### config.mk
export PLATFORM = asap7
export DESIGN_NAME = sm_mac_array
export DESIGN_NICKNAME = d
export VERILOG_FILES = /design/src/rtl/sm_mac_pkg.sv /design/src/rtl/sm_mac_lane.sv /design/src/rtl/sm_mac_array.sv
export SDC_FILE = /design/constraint.sdc
export NUM_CORES = 2
export LEC_CHECK = 0
export BUFFER_PORTS_ARGS = -buffer_cell BUFx4_ASAP7_75t_R
export CAP_MARGIN = 20
export CELL_PAD_IN_SITES_DETAIL_PLACEMENT = 1
export CELL_PAD_IN_SITES_GLOBAL_PLACEMENT = 1
export CORE_UTILIZATION = 44
export CORNER = WC
export DETAILED_ROUTE_END_ITERATION = 12
export HOLD_SLACK_MARGIN = 10.0
export PLACE_DENSITY = 0.84
export SYNTH_ARGS = -nofsm -noshare
export SYNTH_HDL_FRONTEND = slang
export SYNTH_HIERARCHICAL = 1
export SYNTH_MINIMUM_KEEP_SIZE = 0
export SYNTH_SLANG_ARGS = --single-unit
### constraint.sdc
# times in ps, capacitances in fF
create_clock -name clk -period 1675 [get_ports clk]
set_clock_uncertainty 10 [all_clocks]
set_input_delay 251.25 -clock clk [delete_from_list [all_inputs] [get_ports clk]]
set_output_delay 251.25 -clock clk [all_outputs]
set_load 2 [all_outputs]
### src/rtl/sm_mac_pkg.sv
// sm_mac_pkg: shared constants and helpers for the sign-magnitude MAC array.
//   MODE_MUL / MODE_ACC : encoding of the per-beat mode bit
//   sm2tc / tc2sm       : sign-magnitude <-> two's-complement at width w (w <= 63)
//   sat_lim             : largest positive magnitude representable at width w
package sm_mac_pkg;

   localparam logic MODE_MUL = 1'b0;
   localparam logic MODE_ACC = 1'b1;

   // Sign-magnitude value held in the low w bits -> 64-bit two's complement.
   function automatic logic signed [63:0] sm2tc(input logic [63:0] sm, input int unsigned w);
      logic [63:0] mag;
      mag = sm & ~(64'd1 << (w - 1));
      return sm[w-1] ? -$signed(mag) : $signed(mag);
   endfunction

   // 64-bit two's complement -> sign-magnitude in the low w bits. Zero maps to +0.
   function automatic logic [63:0] tc2sm(input logic signed [63:0] tc, input int unsigned w);
      logic [63:0] mag;
      mag = tc[63] ? 64'(-tc) : 64'(tc);
      return tc[63] ? (mag | (64'd1 << (w - 1))) : mag;
   endfunction

   // Saturation bound: results are clamped to +/- sat_lim(w).
   function automatic logic [63:0] sat_lim(input int unsigned w);
      return (64'd1 << (w - 1)) - 64'd1;
   endfunction

endpackage

### src/rtl/sm_mac_lane.sv
// sm_mac_lane: one lane of the MAC array.
//   ld0        : capture operands a/b
//   ld1        : register the sign-magnitude product of the captured operands
//   ld2        : product leaves stage 1; update result (and accumulator in ACC mode)
//   mode, clr  : mode and accumulator-restart of the beat being consumed at ld2
//   result     : sign-magnitude result, ACC_WIDTH bits
//   ovf        : sticky saturation flag, cleared by a clr beat
module sm_mac_lane
   import sm_mac_pkg::*;
#(
   parameter int DATA_WIDTH = 16,
   parameter int ACC_WIDTH  = 40
) (
   input  logic                  clk,
   input  logic                  rst_n,
   input  logic                  ld0,
   input  logic                  ld1,
   input  logic                  ld2,
   input  logic                  mode,
   input  logic                  clr,
   input  logic [DATA_WIDTH-1:0] a,
   input  logic [DATA_WIDTH-1:0] b,
   output logic [ACC_WIDTH-1:0]  result,
   output logic                  ovf
);

   localparam int MW = DATA_WIDTH - 1;
   localparam int PW = 2 * MW;
   localparam logic signed [ACC_WIDTH:0] LIM = $signed((ACC_WIDTH + 1)'(sat_lim(ACC_WIDTH)));

   logic [DATA_WIDTH-1:0]       op_a, op_b;
   logic [PW-1:0]               p_mag;
   logic                        p_sgn;
   logic signed [ACC_WIDTH-1:0] acc;

   logic [MW-1:0]               mag_a, mag_b;
   logic [ACC_WIDTH-1:0]        prod_sm;
   logic signed [63:0]          prod_tc;
   logic signed [ACC_WIDTH:0]   base, sum, sat;
   logic                        hit;
   logic [63:0]                 acc_sm;
   logic                        unused_ok;

   assign mag_a = op_a[MW-1:0];
   assign mag_b = op_b[MW-1:0];

   always_comb begin
      prod_sm = {p_sgn, (ACC_WIDTH - 1)'(p_mag)};
      prod_tc = sm2tc({{(64 - ACC_WIDTH){1'b0}}, prod_sm}, ACC_WIDTH);
      // One guard bit above the accumulator width catches overflow of the add.
      base    = clr ? '0 : {acc[ACC_WIDTH-1], acc};
      sum     = base + prod_tc[ACC_WIDTH:0];
      sat     = sum;
      hit     = 1'b0;
      if (sum > LIM) begin
         sat = LIM;
         hit = 1'b1;
      end else if (sum < -LIM) begin
         sat = -LIM;
         hit = 1'b1;
      end
      acc_sm = tc2sm({{(63 - ACC_WIDTH){sat[ACC_WIDTH]}}, sat}, ACC_WIDTH);
   end

   // Upper bits of the 64-bit helper results are always sign/zero fill.
   assign unused_ok = ^{prod_tc[63:ACC_WIDTH+1], acc_sm[63:ACC_WIDTH], sat[ACC_WIDTH]};

   always_ff @(posedge clk or negedge rst_n) begin
      if (!rst_n) begin
         op_a   <= '0;
         op_b   <= '0;
         p_mag  <= '0;
         p_sgn  <= 1'b0;
         acc    <= '0;
         result <= '0;
         ovf    <= 1'b0;
      end else begin
         if (ld0) begin
            op_a <= a;
            op_b <= b;
         end
         if (ld1) begin
            p_mag <= PW'(mag_a) * PW'(mag_b);
            // A zero magnitude on either side forces +0.
            p_sgn <= (op_a[DATA_WIDTH-1] ^ op_b[DATA_WIDTH-1]) & (|mag_a) & (|mag_b);
         end
         if (ld2) begin
            if (mode == MODE_ACC) begin
               acc    <= sat[ACC_WIDTH-1:0];
               ovf    <= (ovf & ~clr) | hit;
               result <= acc_sm[ACC_WIDTH-1:0];
            end else begin
               result <= prod_sm;
            end
         end
      end
   end

endmodule

### src/rtl/sm_mac_array.sv
// sm_mac_array: LANES-wide pipelined sign-magnitude multiply / saturating MAC.
//   clk, rst_n           : clock, async active-low reset
//   in_valid / in_ready  : input beat handshake (in_ready = pipeline can advance)
//   a, b                 : LANES packed DATA_WIDTH sign-magnitude operands
//   mode, acc_clr        : per-beat mode (0 mul, 1 acc) and accumulator restart
//   out_valid / out_ready: result handshake
//   result, ovf          : LANES packed ACC_WIDTH results, per-lane sticky saturation
// Pipeline: operand capture -> product (stage 1) -> result/accumulate (stage 2).
// A beat accepted at edge k shows out_valid after edge k+2.
module sm_mac_array
   import sm_mac_pkg::*;
#(
   parameter int DATA_WIDTH = 16,
   parameter int LANES      = 4,
   parameter int ACC_WIDTH  = 40
) (
   input  logic                        clk,
   input  logic                        rst_n,
   input  logic                        in_valid,
   output logic                        in_ready,
   input  logic [LANES*DATA_WIDTH-1:0] a,
   input  logic [LANES*DATA_WIDTH-1:0] b,
   input  logic                        mode,
   input  logic                        acc_clr,
   output logic                        out_valid,
   input  logic                        out_ready,
   output logic [LANES*ACC_WIDTH-1:0]  result,
   output logic [LANES-1:0]            ovf
);

   localparam int STAGES = 3;

   generate
      if (ACC_WIDTH < 2 * DATA_WIDTH - 1) begin : g_bad_acc
         $error("sm_mac_array: ACC_WIDTH must be >= 2*DATA_WIDTH-1");
      end
      if (ACC_WIDTH > 62) begin : g_bad_wide
         $error("sm_mac_array: ACC_WIDTH must be <= 62");
      end
      if (DATA_WIDTH < 2) begin : g_bad_data
         $error("sm_mac_array: DATA_WIDTH must be >= 2");
      end
   endgenerate

   logic [STAGES:1] vld_pipe;
   logic [2:1]      mode_pipe, clr_pipe;
   logic            adv, ld0, ld1, ld2;

   // Whole pipeline advances together; a stalled output freezes everything.
   assign adv       = !out_valid || out_ready;
   assign in_ready  = adv;
   assign out_valid = vld_pipe[STAGES];
   assign ld0       = adv && in_valid;
   assign ld1       = adv && vld_pipe[1];
   assign ld2       = adv && vld_pipe[2];

   always_ff @(posedge clk or negedge rst_n) begin
      if (!rst_n) begin
         vld_pipe  <= '0;
         mode_pipe <= '0;
         clr_pipe  <= '0;
      end else if (adv) begin
         vld_pipe  <= {vld_pipe[STAGES-1:1], in_valid};
         mode_pipe <= {mode_pipe[1], mode};
         // acc_clr only means something on accumulate beats.
         clr_pipe  <= {clr_pipe[1], acc_clr && (mode == MODE_ACC)};
      end
   end

   for (genvar i = 0; i < LANES; i++) begin : g_lane
      sm_mac_lane #(
         .DATA_WIDTH(DATA_WIDTH),
         .ACC_WIDTH (ACC_WIDTH)
      ) u_lane (
         .clk   (clk),
         .rst_n (rst_n),
         .ld0   (ld0),
         .ld1   (ld1),
         .ld2   (ld2),
         .mode  (mode_pipe[2]),
         .clr   (clr_pipe[2]),
         .a     (a[i*DATA_WIDTH +: DATA_WIDTH]),
         .b     (b[i*DATA_WIDTH +: DATA_WIDTH]),
         .result(result[i*ACC_WIDTH +: ACC_WIDTH]),
         .ovf   (ovf[i])
      );
   end

endmodule

======== Yosys cells after proc, flatten, opt, wreduce, memory -nomap -nowiden ========
Index checks and enable logic that the tools add are counted.
storage, ports and cells
  register bits after elaboration ......... 583
  bits of input ports ..................... 134
  output and inout bits ................... 166
  logic and storage cells ................. 127
operators by class
  add/subtract/negate cells ............... 12
  multipliers ............................. 4
  $lt $le $gt $ge ......................... 8
  mux-type cells .......................... 36
  bitwise logic cells ..................... 21
  reductions and logical operators ........ 15
operators with widths
  operator                                                                count
  41-bit 2-to-1 mux                                                       16
  40-bit 2-to-1 mux                                                       12
  41-bit adder                                                            4
  41-bit by 40-bit > comparator with 1-bit output, second input constant  4
  41-bit by 40-bit < comparator with 1-bit output, second input constant  4
  30-bit negation with 41-bit output                                      4
  40-bit negation                                                         4
  15-bit by 15-bit multiplier with 30-bit output                          4
  15-bit OR reduction                                                     8
  1-bit AND                                                               12
  1-bit 2-to-1 mux                                                        8
  1-bit logical AND                                                       4
  1-bit bitwise OR                                                        4
  1-bit bitwise XOR                                                       4
  2-bit AND reduction                                                     1
  1-bit logical NOT                                                       1
  1-bit logical OR                                                        1
  1-bit NOT                                                               1

======== Longest topological paths before layout ========
  depth after elaboration ................. 10
  mapped depth ............................ 33
  gate-level depth less buffers ........... 28

======== By module ========
The synthesis kept the hierarchy.
by module, submodules not included
  module                              times used  cells an instance  area an instance (µm²)  sequential area each (µm²)
  sm_mac_lane (g_lane[1].u_lane ...)  2           2479               294.983                 54.588
  sm_mac_lane (g_lane[0].u_lane)      1           2501               300.377                 54.588
  sm_mac_lane (g_lane[3].u_lane)      1           2453               291.236                 54.588
  sm_mac_array                        1           33                 4.986                   2.654

======== Least setup slack after synthesis ========
Ideal clock, no wire load.
  kind .................................... reg-to-reg
  from .................................... reg g_lane[0].u_lane.op_a[0]
  to ...................................... reg g_lane[0].u_lane.p_mag[29]
  setup time .............................. 38.3 ps
  data arrival time ....................... 1607.4 ps
  required time ........................... 1626.7 ps
  path slack .............................. 19.3 ps
  cell stages (with the launch flop) ...... 29
  buffers on the path ..................... 4
  period minus slack after synthesis ...... 1655.7 ps
  cell sequence ........................... DFFASRHQNx1 > BUFx2 > BUFx2 > BUFx2 > NOR2x1 > FAx1 > INVx1 > FAx1 > OR3x1 > AND2x2 > AND3x1 > FAx1 > NOR2x1 > AND4x1 > AOI211x1 > OA211x2 > OR4x1 > AO32x1 > OA211x2 > OR3x1 > OA211x2 > AO221x1 > OA211x2 > BUFx2 > OR4x1 > AND2x2 > OA21x2 > OA21x2 > AOI21x1
between the ends
  word-level cells in the longest chain between the ends .. 1
RTL lines
  what                                            RTL line           source
  start: declaration                              sm_mac_lane.sv:31  logic [DATA_WIDTH-1:0] op_a, op_b;
  start signal: assignment                        sm_mac_lane.sv:70  op_a <= '0;
  start signal: assignment                        sm_mac_lane.sv:79  op_a <= a;
  15-bit by 15-bit multiplier with 30-bit output  sm_mac_lane.sv:83  p_mag <= PW'(mag_a) * PW'(mag_b);
  end signal: assignment                          sm_mac_lane.sv:83
  end: declaration                                sm_mac_lane.sv:32  logic [PW-1:0] p_mag;
No other way between the ends.
A chain may end at the register's enable or synchronous reset.

======== Worst setup path in the final report ========
  from .................................... reg g_lane[1].u_lane.op_b[8]
  to ...................................... reg g_lane[1].u_lane.p_mag[28]
between the ends
  word-level cells in the longest chain between the ends .. 1
RTL lines
  what                                            RTL line           source
  start: declaration                              sm_mac_lane.sv:31
  start signal: assignment                        sm_mac_lane.sv:71  op_b <= '0;
  start signal: assignment                        sm_mac_lane.sv:80  op_b <= b;
  15-bit by 15-bit multiplier with 30-bit output  sm_mac_lane.sv:83
  end signal: assignment                          sm_mac_lane.sv:83
  end: declaration                                sm_mac_lane.sv:32
No other way between the ends.

==> impl_metrics.env <==
export IMPL_gp_congestion=0.606
export IMPL_fin_tns_setup_ps=0
export IMPL_grt_first_pass_wirelength_um=45600
export IMPL_worstRegToRegCells=26
export IMPL_fin_util_pct=47.1
export IMPL_placed_area_um2=1240
export IMPL_slew_violations=0
export IMPL_max_freq_mhz=599
export IMPL_path_max_fanout=7
export IMPL_fin_crit_ps=1670
export IMPL_cp_required_ps=1764
export IMPL_postLayoutCellArea_um2=1270
export IMPL_relSlewSlack_pct=12.0
export IMPL_rsz0062_at_grt="true"
export IMPL_avgSynthCellArea_um2=0.119
export IMPL_track_usage_pct=11.9
export IMPL_ctsRootBufferMaster="BUFx16f"
export IMPL_die_h_um=53.9
export IMPL_clkTransAtPathRegs_ps=21
export IMPL_path_delay_family="adder cells"
export IMPL_row_count=192
export IMPL_cpMaxStageDelayCell="FAx1"
export IMPL_gr_total_overflow=0
export IMPL_drive_gt1_share_pct=30.7
export IMPL_synth_cell_types=57
export IMPL_drcViolationCount=0
export IMPL_critPathArrivalTime_ps=1758
export IMPL_cp_depth=26
export IMPL_synth_seq_area_share_pct=18.6
export IMPL_drt_iter0_markers=2067
export IMPL_hold_viol_final=0
export IMPL_synthArstFlopShare_pct=100
export IMPL_holdWs_ps=73.1
export IMPL_cts_tree="done"
export IMPL_core_um2=2690
export IMPL_worst_path_buf_inv=3
export IMPL_fin_nets=11435
export IMPL_slowest_delay_ps=157
export IMPL_syn_area_um2=1190
export IMPL_wl_per_cell_um=2.64
export IMPL_wirelength_um=29700
export IMPL_num_vias=87405
export IMPL_cp_end_kind="register"
export IMPL_die_area_um2=2910
export IMPL_portBuffers=299
export IMPL_drtAntennaViolNets=0
export IMPL_ys_ff_latch=583
export IMPL_cts_buffer_depth=3
export IMPL_clock_latency_ps=130
export IMPL_start_util_pct=44.1
export IMPL_syn_inst=9945
export IMPL_status="completed"
export IMPL_path_class="reg2reg"
export IMPL_hpwl_um=24200
export IMPL_area_growth_syn_to_layout_pct=6.87
export IMPL_finalSetupViolations=0
export IMPL_grt_max_degree=78
export IMPL_cts_sink_count=583
export IMPL_cts_max_level=2
export IMPL_whs_path_depth=1
export IMPL_num_antenna_cells=0
export IMPL_setup_worst_path_start_class="register"
export IMPL_via_per_inst=7.76
export IMPL_ioPinCount=300
export IMPL_period_share_pct=99.7
export IMPL_crit_top_cell="FAx1"
export IMPL_cts_buffers=41
export IMPL_yosysWarnings=36
export IMPL_die_w_um=53.9
export IMPL_first_pass_iters=6
export IMPL_hp_class="reg2reg"
export IMPL_cap_violations=0
export IMPL_grt_pass1_vias=83028
export IMPL_synth_main_ff_cell="DFFASRHQNx1"
export IMPL_worst_pin_slew_ps=282
worst reg2reg max path, stage by stage, from the launching register on:
cell and delay, ps:
DFFASRHQNx1 141, NOR2x1 57, FAx1 88, INVx1 35, FAx1 111, XOR2x2 74
FAx1 87, INVx1 42, FAx1 67, INVx1 32, FAx1 157, XOR2x2 79
AND4x1 31, OA211x2 61, OR5x1 83, AND4x1 37, OR4x1 57, AND4x1 44
OAI21x1 27, AO32x1 61, AO31x2 43, AND3x1 42, OA31x2 50, OAI21x1 17
OA21x2 40, XNOR2x2 44, AO21x1 27
state kept, by name (all words and copies together), names as in the netlist:
register,flops
g_lane.u_lane/ovf,4
g_lane.u_lane/p_sgn,4
g_lane.u_lane/op_a,64
vld_pipe,3
g_lane.u_lane/result,160
clr_pipe,2
g_lane.u_lane/acc,160
g_lane.u_lane/op_b,64
mode_pipe,2
g_lane.u_lane/p_mag,120
repair_timing:
item / in CTS / in global routing
resized for setup: 0 / 5
hold endpoints to repair: 0 / 0
pin swaps: 2 / 27
setup endpoints to repair: 4 / 14
hold buffers: 0 / 0
setup buffers: 6 / 97
cells by family (layout without fill, tap and decap cells):
kind of cell,after synthesis,after routing,share of synthesized area [%]
xor gates and xnor gates,986,986,13.4
other,5,583,0.0184
buffers and inverters,2124,2292,9.52
and+or+nand+nor,3478,3478,26.7
DFF,583,583,18.6
AOI/OAI and AO/OA,1938,1938,18.7
adders and majority gates,831,831,13.1
through the flow:
| stage | worst slack [ps] | instances |
|---|---|---|
| 3_3_place_gp | 1.16 | 11093 |
| 5_1_grt | -40.5 | 11269 |
| 3_5_place_dp | -30.1 | 11093 |
| 6_report | 5.50 | 11269 |
| 2_1_floorplan | 19.3 | 10523 |
| 4_1_cts | 3.23 | 11172 |
layer usage:
metal  vias up  share of wire [%]  track usage, %  wire, um
M2       50930                 37            29.0     11100
M5           4                1.5            1.29       453
M1       31544                  -               -         -
M4         298                9.8            2.14      2910
M6           0             0.0067               0         2
M3        4629                 51            25.5     15300
M7           -                  0               0         0
cells in the mapped netlist (28+ instances only):
| master | n | area share (%) |
|---|---|---|
| BUFx2 | 580 | 3.6 |
| AO21x1 | 742 | 5.5 |
| OA21x2 | 308 | 2.6 |
| AOI21x1 | 178 | 1.7 |
| AO221x1 | 78 | 0.96 |
| AOI22x1 | 28 | 0.34 |
| XOR2x2 | 284 | 3.8 |
| OR4x1 | 91 | 0.78 |
| AO32x1 | 32 | 0.31 |
| AOI211x1 | 48 | 0.71 |
| FAx1 | 640 | 11 |
| NOR2x1 | 1409 | 10 |
| AND2x2 | 392 | 2.9 |
| OR5x1 | 43 | 0.42 |
| XNOR2x2 | 670 | 9.1 |
| NAND2x1 | 347 | 2.6 |
| NOR3x1 | 32 | 0.43 |
| AND4x1 | 170 | 1.5 |
| DFFASRHQNx1 | 583 | 19 |
| INVx1 | 1502 | 5.5 |
| OR3x1 | 273 | 2.0 |
| MAJx2 | 191 | 2.1 |
| OR2x2 | 324 | 2.4 |
| AND5x1 | 41 | 0.40 |
| AND3x1 | 316 | 2.3 |
| XNOR2x1 | 30 | 0.44 |
| AO31x2 | 65 | 1.3 |
| OAI21x1 | 162 | 1.6 |
| OA211x2 | 149 | 1.5 |
| AO22x1 | 34 | 0.38 |
area by class of cell:
cell class              count  area, um^2
flip-flops and latches    583         221
clock inverters            21        2.80
inverters                1504        66.1
fillers                 18036        1420
tie cells                 583        25.5
well taps                 578        16.9
multi-input cells        7233         852
clock buffers              52        18.9
repair buffers            715        64.5
worst paths after layout:
| kind | start | endpoint | slack, ps |
|---|---|---|---|
| worst max-delay path | g_lane[1].u_lane/op_b[8]$_DFFE_PN0P_ | g_lane[1].u_lane/p_mag[28]$_DFFE_PN0P_ | 5 |
| min in group asynchronous | rst_n | g_lane[3].u_lane/result[30]$_DFFE_PN0P_ | 121 |
| worst min-delay path | g_lane[3].u_lane/result[4]$_DFFE_PN0P_ | g_lane[3].u_lane/result[4]$_DFFE_PN0P_ | 73 |
| worst min register to register | g_lane[3].u_lane/result[4]$_DFFE_PN0P_ | g_lane[3].u_lane/result[4]$_DFFE_PN0P_ | 73 |
| worst max register to register | g_lane[1].u_lane/op_b[8]$_DFFE_PN0P_ | g_lane[1].u_lane/p_mag[28]$_DFFE_PN0P_ | 5 |
| max in group asynchronous | rst_n | g_lane[2].u_lane/result[7]$_DFFE_PN0P_ | 1193 |
placed cells by master (no fill, tap or decap), types with 28 or more instances in the layout:
cell / netlist / final
AND2x2: 392 / 392
AND3x1: 316 / 316
AND4x1: 170 / 170
AND5x1: 41 / 41
AO21x1: 742 / 741
AO221x1: 78 / 78
AO22x1: 34 / 34
AO31x2: 65 / 65
AO32x1: 32 / 32
AOI211x1: 48 / 48
AOI21x1: 178 / 178
AOI22x1: 28 / 28
BUFx2: 580 / 316
BUFx24: 0 / 36
BUFx3: 19 / 57
BUFx4: 0 / 299
DFFASRHQNx1: 583 / 583
FAx1: 640 / 640
INVx1: 1502 / 1490
MAJx2: 191 / 191
NAND2x1: 347 / 347
NOR2x1: 1409 / 1409
NOR3x1: 32 / 32
OA211x2: 149 / 149
OA21x2: 308 / 308
OAI21x1: 162 / 162
OR2x2: 324 / 324
OR3x1: 273 / 273
OR4x1: 91 / 91
OR5x1: 43 / 43
TIEHIx1: 5 / 583
XNOR2x1: 30 / 30
XNOR2x2: 670 / 670
XOR2x2: 284 / 284
Power is not shown: default switching activity piles up to over one toggle a cycle in this logic, so the estimate is an artifact.
